### config.mk
export PLATFORM = asap7
export DESIGN_NAME = board_ram_arbiter_flat
export DESIGN_NICKNAME = d
export VERILOG_FILES = /design/src/rtl/board_ram_arbiter_if.sv /design/src/rtl/board_ram_arbiter.sv /design/src/flat_wrapper.sv
export SDC_FILE = /design/constraint.sdc
export NUM_CORES = 1
export LEC_CHECK = 0
export ABC_AREA = 1
export BUFFER_PORTS_ARGS = -buffer_cell BUFx2_ASAP7_75t_R
export CAP_MARGIN = 20
export CORE_ASPECT_RATIO = 0.5
export CORE_MARGIN = 0.5
export CORE_UTILIZATION = 30
export CORNER = BC
export DETAILED_ROUTE_END_ITERATION = 10
export PLACE_DENSITY = 0.73
export SYNTH_ARGS = -nofsm -noshare
export SYNTH_HDL_FRONTEND = slang
export SYNTH_SLANG_ARGS = --single-unit
### constraint.sdc
# times in ps, capacitances in fF
create_clock -name clk -period 230 [get_ports clk]
set_input_delay 57.5 -clock clk [delete_from_list [all_inputs] [get_ports clk]]
set_output_delay 57.5 -clock clk [all_outputs]
set_load 2 [all_outputs]
### src/rtl/board_ram_arbiter_if.sv
// Avalon-MM requester bundle used for both the host and the engine side of
// the board RAM arbiter. Each requester holds its request until it sees
// waitrequest=0, then gets read data back one cycle later.
//
// Handshake: a request (read or write) is accepted in the cycle where it is
// asserted and waitrequest is low. Read data arrives exactly one cycle later,
// qualified by readdatavalid. Reads may be issued back to back, one per
// accepted cycle, and data returns in issue order.
//
// Signals:
//   address        word address
//   read / write   request strobes (write wins if both are set)
//   writedata      write data
//   byteenable     byte lanes for writes
//   waitrequest    request not accepted this cycle
//   readdata       read data, zero unless readdatavalid
//   readdatavalid  readdata valid this cycle
//
// Modports: master = requester side, slave = arbiter side.
interface board_ram_arbiter_if #(
  parameter int DATA_WIDTH = 32,
  parameter int ADDR_WIDTH = 15
);
  logic [ADDR_WIDTH-1:0]   address;
  logic                    read;
  logic                    write;
  logic [DATA_WIDTH-1:0]   writedata;
  logic [DATA_WIDTH/8-1:0] byteenable;
  logic                    waitrequest;
  logic [DATA_WIDTH-1:0]   readdata;
  logic                    readdatavalid;

  modport master (
    output address, read, write, writedata, byteenable,
    input  waitrequest, readdata, readdatavalid
  );

  modport slave (
    input  address, read, write, writedata, byteenable,
    output waitrequest, readdata, readdatavalid
  );
endinterface

### src/rtl/board_ram_arbiter.sv
// board_ram_arbiter: shares the single-port board/control RAM between the
// host control slave and the search engine master. One access per cycle,
// round-robin on ties, waitrequest backpressure to the losing side and
// read-data routing back to whichever side issued the read. A saturating
// counter records cycles in which both sides were requesting.
//
// Optional feature (macro BOARD_ARB_LOCK_EN): adds input e_lock. When the
// engine won the previous grant and holds e_lock=1, the host is held off so
// the engine can perform an atomic read-modify-write.
//
// Ports:
//   clk             system clock
//   reset           synchronous, active-low reset
//   h               host requester (board_ram_arbiter_if.slave)
//   e               engine requester (board_ram_arbiter_if.slave)
//   e_lock          engine lock request (only with BOARD_ARB_LOCK_EN)
//   ram_address     RAM word address
//   ram_wren        RAM write enable
//   ram_byteenable  RAM byte enables
//   ram_writedata   RAM write data
//   ram_readdata    RAM read data, registered, 1-cycle latency
//   conflict_count  saturating count of contended cycles
module board_ram_arbiter #(
  parameter int DATA_WIDTH = 32,
  parameter int ADDR_WIDTH = 15,
  parameter int CNT_WIDTH  = 16
) (
  input  logic                    clk,
  input  logic                    reset,
  board_ram_arbiter_if.slave      h,
  board_ram_arbiter_if.slave      e,
`ifdef BOARD_ARB_LOCK_EN
  input  logic                    e_lock,
`endif
  output logic [ADDR_WIDTH-1:0]   ram_address,
  output logic                    ram_wren,
  output logic [DATA_WIDTH/8-1:0] ram_byteenable,
  output logic [DATA_WIDTH-1:0]   ram_writedata,
  input  logic [DATA_WIDTH-1:0]   ram_readdata,
  output logic [CNT_WIDTH-1:0]    conflict_count
);

  typedef enum logic {WIN_HOST = 1'b0, WIN_ENGINE = 1'b1} win_t;

  win_t last_win;
  logic rd_valid;
  win_t rd_who;

  logic h_req, e_req;
  logic h_grant, e_grant;
  logic lock_active;
  logic rd_accept;

  assign h_req = h.read | h.write;
  assign e_req = e.read | e.write;

`ifdef BOARD_ARB_LOCK_EN
  // Lock only holds if the engine already owns the RAM; a fresh e_lock
  // cannot pre-empt a host that won the last grant.
  assign lock_active = e_lock & (last_win == WIN_ENGINE);
`else
  assign lock_active = 1'b0;
`endif

  // Host wins when alone, or on a tie when the engine won last time.
  assign h_grant = h_req & ~lock_active & (~e_req | (last_win == WIN_ENGINE));
  assign e_grant = e_req & ~h_grant;

  assign h.waitrequest = h_req & ~h_grant;
  assign e.waitrequest = e_req & ~e_grant;

  // RAM side is forced idle while reset is held so nothing is written or
  // queued for return during reset.
  always_comb begin
    ram_address    = '0;
    ram_wren       = 1'b0;
    ram_byteenable = '0;
    ram_writedata  = '0;
    rd_accept      = 1'b0;
    if (reset) begin
      if (h_grant) begin
        ram_address = h.address;
        ram_wren    = h.write;
        rd_accept   = ~h.write;
        if (h.write) begin
          ram_byteenable = h.byteenable;
          ram_writedata  = h.writedata;
        end
      end else if (e_grant) begin
        ram_address = e.address;
        ram_wren    = e.write;
        rd_accept   = ~e.write;
        if (e.write) begin
          ram_byteenable = e.byteenable;
          ram_writedata  = e.writedata;
        end
      end
    end
  end

  always_ff @(posedge clk) begin
    if (!reset) begin
      last_win       <= WIN_ENGINE;
      rd_valid       <= 1'b0;
      rd_who         <= WIN_HOST;
      conflict_count <= '0;
    end else begin
      if (h_grant | e_grant)
        last_win <= e_grant ? WIN_ENGINE : WIN_HOST;
      rd_valid <= rd_accept;
      if (rd_accept)
        rd_who <= e_grant ? WIN_ENGINE : WIN_HOST;
      if (h_req & e_req & (conflict_count != {CNT_WIDTH{1'b1}}))
        conflict_count <= conflict_count + {{(CNT_WIDTH-1){1'b0}}, 1'b1};
    end
  end

  // Gated with reset so a return in flight is dropped as soon as reset is seen.
  assign h.readdatavalid = reset & rd_valid & (rd_who == WIN_HOST);
  assign e.readdatavalid = reset & rd_valid & (rd_who == WIN_ENGINE);
  assign h.readdata      = h.readdatavalid ? ram_readdata : '0;
  assign e.readdata      = e.readdatavalid ? ram_readdata : '0;

endmodule

### src/flat_wrapper.sv
// flat-port wrapper written by rule: the top's interface ports become plain ports
module board_ram_arbiter_flat 
#(
  parameter int DATA_WIDTH = 32,
  parameter int ADDR_WIDTH = 15,
  parameter int CNT_WIDTH  = 16
)
  (clk, reset, ram_address, ram_wren, ram_byteenable, ram_writedata, ram_readdata, conflict_count, h_address, h_read, h_write, h_writedata, h_byteenable, h_waitrequest, h_readdata, h_readdatavalid, e_address, e_read, e_write, e_writedata, e_byteenable, e_waitrequest, e_readdata, e_readdatavalid);
  board_ram_arbiter_if #(.DATA_WIDTH(DATA_WIDTH), .ADDR_WIDTH(ADDR_WIDTH)) h_i ();
  board_ram_arbiter_if #(.DATA_WIDTH(DATA_WIDTH), .ADDR_WIDTH(ADDR_WIDTH)) e_i ();
  input  logic clk;
  input  logic reset;
  output logic [ADDR_WIDTH-1:0] ram_address;
  output logic ram_wren;
  output logic [DATA_WIDTH/8-1:0] ram_byteenable;
  output logic [DATA_WIDTH-1:0] ram_writedata;
  input  logic [DATA_WIDTH-1:0] ram_readdata;
  output logic [CNT_WIDTH-1:0] conflict_count;
  input wire logic [$bits(h_i.address)-1:0] h_address;
  input wire logic [$bits(h_i.read)-1:0] h_read;
  input wire logic [$bits(h_i.write)-1:0] h_write;
  input wire logic [$bits(h_i.writedata)-1:0] h_writedata;
  input wire logic [$bits(h_i.byteenable)-1:0] h_byteenable;
  output wire logic [$bits(h_i.waitrequest)-1:0] h_waitrequest;
  output wire logic [$bits(h_i.readdata)-1:0] h_readdata;
  output wire logic [$bits(h_i.readdatavalid)-1:0] h_readdatavalid;
  input wire logic [$bits(e_i.address)-1:0] e_address;
  input wire logic [$bits(e_i.read)-1:0] e_read;
  input wire logic [$bits(e_i.write)-1:0] e_write;
  input wire logic [$bits(e_i.writedata)-1:0] e_writedata;
  input wire logic [$bits(e_i.byteenable)-1:0] e_byteenable;
  output wire logic [$bits(e_i.waitrequest)-1:0] e_waitrequest;
  output wire logic [$bits(e_i.readdata)-1:0] e_readdata;
  output wire logic [$bits(e_i.readdatavalid)-1:0] e_readdatavalid;
  assign h_i.address = h_address;
  assign h_i.read = h_read;
  assign h_i.write = h_write;
  assign h_i.writedata = h_writedata;
  assign h_i.byteenable = h_byteenable;
  assign h_waitrequest = h_i.waitrequest;
  assign h_readdata = h_i.readdata;
  assign h_readdatavalid = h_i.readdatavalid;
  assign e_i.address = e_address;
  assign e_i.read = e_read;
  assign e_i.write = e_write;
  assign e_i.writedata = e_writedata;
  assign e_i.byteenable = e_byteenable;
  assign e_waitrequest = e_i.waitrequest;
  assign e_readdata = e_i.readdata;
  assign e_readdatavalid = e_i.readdatavalid;
  board_ram_arbiter #(.DATA_WIDTH(DATA_WIDTH), .ADDR_WIDTH(ADDR_WIDTH), .CNT_WIDTH(CNT_WIDTH)) u_core (.clk(clk), .reset(reset), .h(h_i), .e(e_i), .ram_address(ram_address), .ram_wren(ram_wren), .ram_byteenable(ram_byteenable), .ram_writedata(ram_writedata), .ram_readdata(ram_readdata), .conflict_count(conflict_count));
endmodule
==> summary.md <==
| Metric | Value |
|---|---|
| Reg-to-reg endpoint | `u_core.conflict_count[2]` |
| Initial Util | `31.2%` |
| Layer with the highest usage | `M2` |
| Wire per inst | `1.82 um` |
| RSZ-0062 raised after global routing | `yes` |
| Yosys reg bits | `19` |
| ANT nets after route | `0` |
| Hold EP | `u_core.rd_valid` |
| Failing checks | `negative setup slack` |
| Clk_skew | `2.92 ps` |
| DR vias | `4354` |
| Die height | `8.84 um` |
| Main combinational cell family by area after synthesis | `simple AND/OR/NAND/NOR gates` |
| Critical path capture point type | `output pin` |
| Clock Path Buffers | `2` |
| Hold_sp | `reset` |
| Yosys warnings | `1` |
| Critical path launch point type | `register` |
| WP data arrival | `203 ps` |
| IO Pins | `276` |
| First-pass GRT wire length | `1860 um` |
| Cell area after layout | `61.5 um2` |
| Total gr overflow | `0` |
| Routing usage on M3 | `16.8%` |
| Crit Path Category | `register to output pin` |
| Adder-cell share of the synthesized area | `0%` |
| Synth Net Count | `481` |
| LEAKAGE | `42.2 nW` |
| # rows | `28` |
| Vias per cell | `6.43` |
| Slew @ Worst Pin | `95.7 ps` |
| XOR/XNOR Fraction of Synth Area | `2.18%` |
| Reg2reg start | `u_core.conflict_count[0]` |
| Initial DRC Count | `134` |
| Hold path depth | `2` |
| Diodes inserted | `0` |
| Drt drc | `0` |
| Dpl cell area | `59.1 um2` |
| CTS tree | `built` |
| M4 global-route usage | `3.44%` |
| Critical-path maximum fanout | `33` |
| Hold/Removal Path Class | `input pin to register` |
| Postcts setup bufs | `0` |
| Post-Syn Instances | `341` |
| Overall global routing resource usage | `9.53%` |
| Setup ws final | `-30.8 ps` |
| Worst slew margin | `70.1%` |
| Largest net degree at the start of global routing | `38` |
| CP required | `173 ps` |
| Clock Sinks | `19` |
| Final min period | `261 ps` |
| Dominant cells by area after synthesis | `AND2x2 (25%), DFFHQNx1 (15%), AO32x1 (11%)` |
| Seq/Total Area, Yosys | `15.0%` |
| Compound-cell area share of the yosys netlist | `27.1%` |
| Vias in the first global route | `4246` |
| Outcome | `finished, violations left` |
| Synth top area share | `25.4%` |
| Max-Cap Viols | `0` |
| Top FF cell, synth | `DFFHQNx1` |
| Max VDD drop | `3300 uV` |
| Mapped Area | `36.8 um2` |
| Pwr Total | `0.550 mW` |
| M2 usage in global routing | `19.4%` |
| Die footprint | `147 um2` |
| # setup viols final | `52` |
| Hpwl dp | `1020 um` |
| Worst skew pair latency | `41 ps` |
| Synth-to-Final Area Change | `67.0%` |
| Yosys cell types | `27` |
| Max Freq | `3.83 GHz` |
| Routability cong. | `0.604` |
| Nets | `762` |
| Ys async rst share | `0%` |
| R2R depth | `6` |
| Fraction of layout cells with a size suffix above 1 | `71.7%` |
| CTS buffer count | `3` |
| Register clock-pin slew on the reported worst setup and hold paths | `18 ps` |
| H-tree Lvls | `1` |
| Avg Inst Size Synth | `0.108 um2` |
| Fin. max-slew vios | `0` |
| DIE WIDTH | `16.7 um` |
| Core area | `118 um2` |
| Yosys top cell by area | `AND2x2` |
| # hold bufs at CTS | `0` |
| Clock Tree Root | `BUFx4` |
| Reg-to-reg setup timing slack | `29 ps` |
| IO Port Bufs | `275` |
| Fin. Hold Viols | `0` |
| Post-synthesis simple-gate area fraction | `45.4%` |
| Tcrit/Tclk final | `113%` |
| Drt pass-1 iters | `3` |
| Total wire length | `1230 um` |
| Cell Pwr Density | `8950 mW/mm2` |
power by group:
part | internal (mW) | total, mW | switching, mW
Combinational | 0.157 | 0.285 | 0.127
Clock | 0.0891 | 0.135 | 0.0458
Sequential | 0.128 | 0.131 | 0.00320
Total | 0.374 | 0.550 | 0.176
flip-flops by register name, summed over array words and instances, names as in the netlist:
| name | cells |
|---|---|
| u_core.conflict_count | 16 |
| u_core.last_win | 1 |
| u_core.rd_valid | 1 |
| u_core.rd_who | 1 |
Yosys cell counts, types with 3 or more instances:
master and number:
AND2x2 107, AO32x1 36, NOR2x1 32, INVx1 26, BUFx2 22, DFFHQNx1 19
NAND2x1 17, AOI22x1 15, AOI21x1 12, OAI21x1 11, NOR2x2 7, XOR2x2 5
AND3x1 4, BUFx3 4, OA21x2 4, INVx2 3, NAND3x1 3
worst max-delay path by stage:
stage | to | slack, ps | cells after the start | startpoint
final | ram_writedata[25] | -31 | 6 | u_core.last_win
after global routing | ram_writedata[22] | -35 | 7 | u_core.last_win
after CTS | ram_writedata[25] | -30 | 7 | u_core.last_win
after global placement | ram_writedata[30] | -14 | 8 | e_read
after floorplan | ram_writedata[22] | -1 | 6 | h_write
after detailed placement | ram_writedata[25] | -16 | 8 | e_read
placed cells by master (no fill, tap or decap):
cell type  instances
BUFx2            223
AND2x2           106
BUFx3             63
AO32x1            36
NOR2x1            32
INVx1             25
BUFx6f            20
DFFHQNx1          19
NAND2x1           17
AOI22x1           15
AOI21x1           12
OAI21x1           11
NOR2x2             7
XOR2x2             5
INVx2              4
OA21x2             4
AND3x1             3
NAND3x1            3
BUFx4              3
AO21x1             2
NAND3x2            2
OR2x2              1
AND2x4             1
AND3x2             1
NOR3x2             1
NAND2x2            1
OR4x1              1
AO31x2             1
OA211x2            1
BUFx24             1
per-layer routing:
layer	up-vias	wire length [um]
M1	1703	-
M2	2047	402
M3	374	504
M4	230	137
M5	0	186
M6	0	0
M7	-	0
cell type report:
class | instances | area (um2)
fill | 635 | 56.5
multi-input combinational | 263 | 27.6
inverter | 29 | 1.33
sequential | 19 | 5.54
tap | 56 | 1.63
clock buffer | 4 | 0.744
timing repair buffer | 306 | 24.7
per-stage QoR:
| stage | setup slack (ps) | TNS (ps) | hold WS, ps | utilization [%] | cells |
|---|---|---|---|---|---|
| floorplan | -1.00 | -9.01 | 45.7 | - | 341 |
| global placement | -14.1 | -624 | 49.5 | 50.1 | 669 |
| detailed placement | -16.1 | -661 | 50.3 | 50.1 | 669 |
| CTS | -29.6 | -1373 | 40.5 | 52.0 | 676 |
| global route | -34.6 | -1670 | 40.6 | 52.1 | 677 |
| finish | -30.8 | -1429 | 39.0 | 52.1 | 677 |
worst max-delay path, cell delays in order (launching register included):
cell      delay (ps)
DFFHQNx1          44
OAI21x1           14
NAND2x1           21
BUFx6f            23
AO32x1            21
AND2x2            15
BUFx3             13
cell families after synthesis:
group / Yosys count
AOI/OAI and AO/OA: 82
buffers and inverters: 59
xor gates and xnor gates: 5
and+or+nand+nor: 176
DFF: 19
what timing repair did:
action | in CTS | in global routing
endpoints found under the setup margin | 52 | 75
gates resized for setup | 67 | 5
gates cloned | 3 | 1
pin swaps | 29 | 13
hold endpoints to repair | 0 | 0
Power figures use the tool's default switching activity.
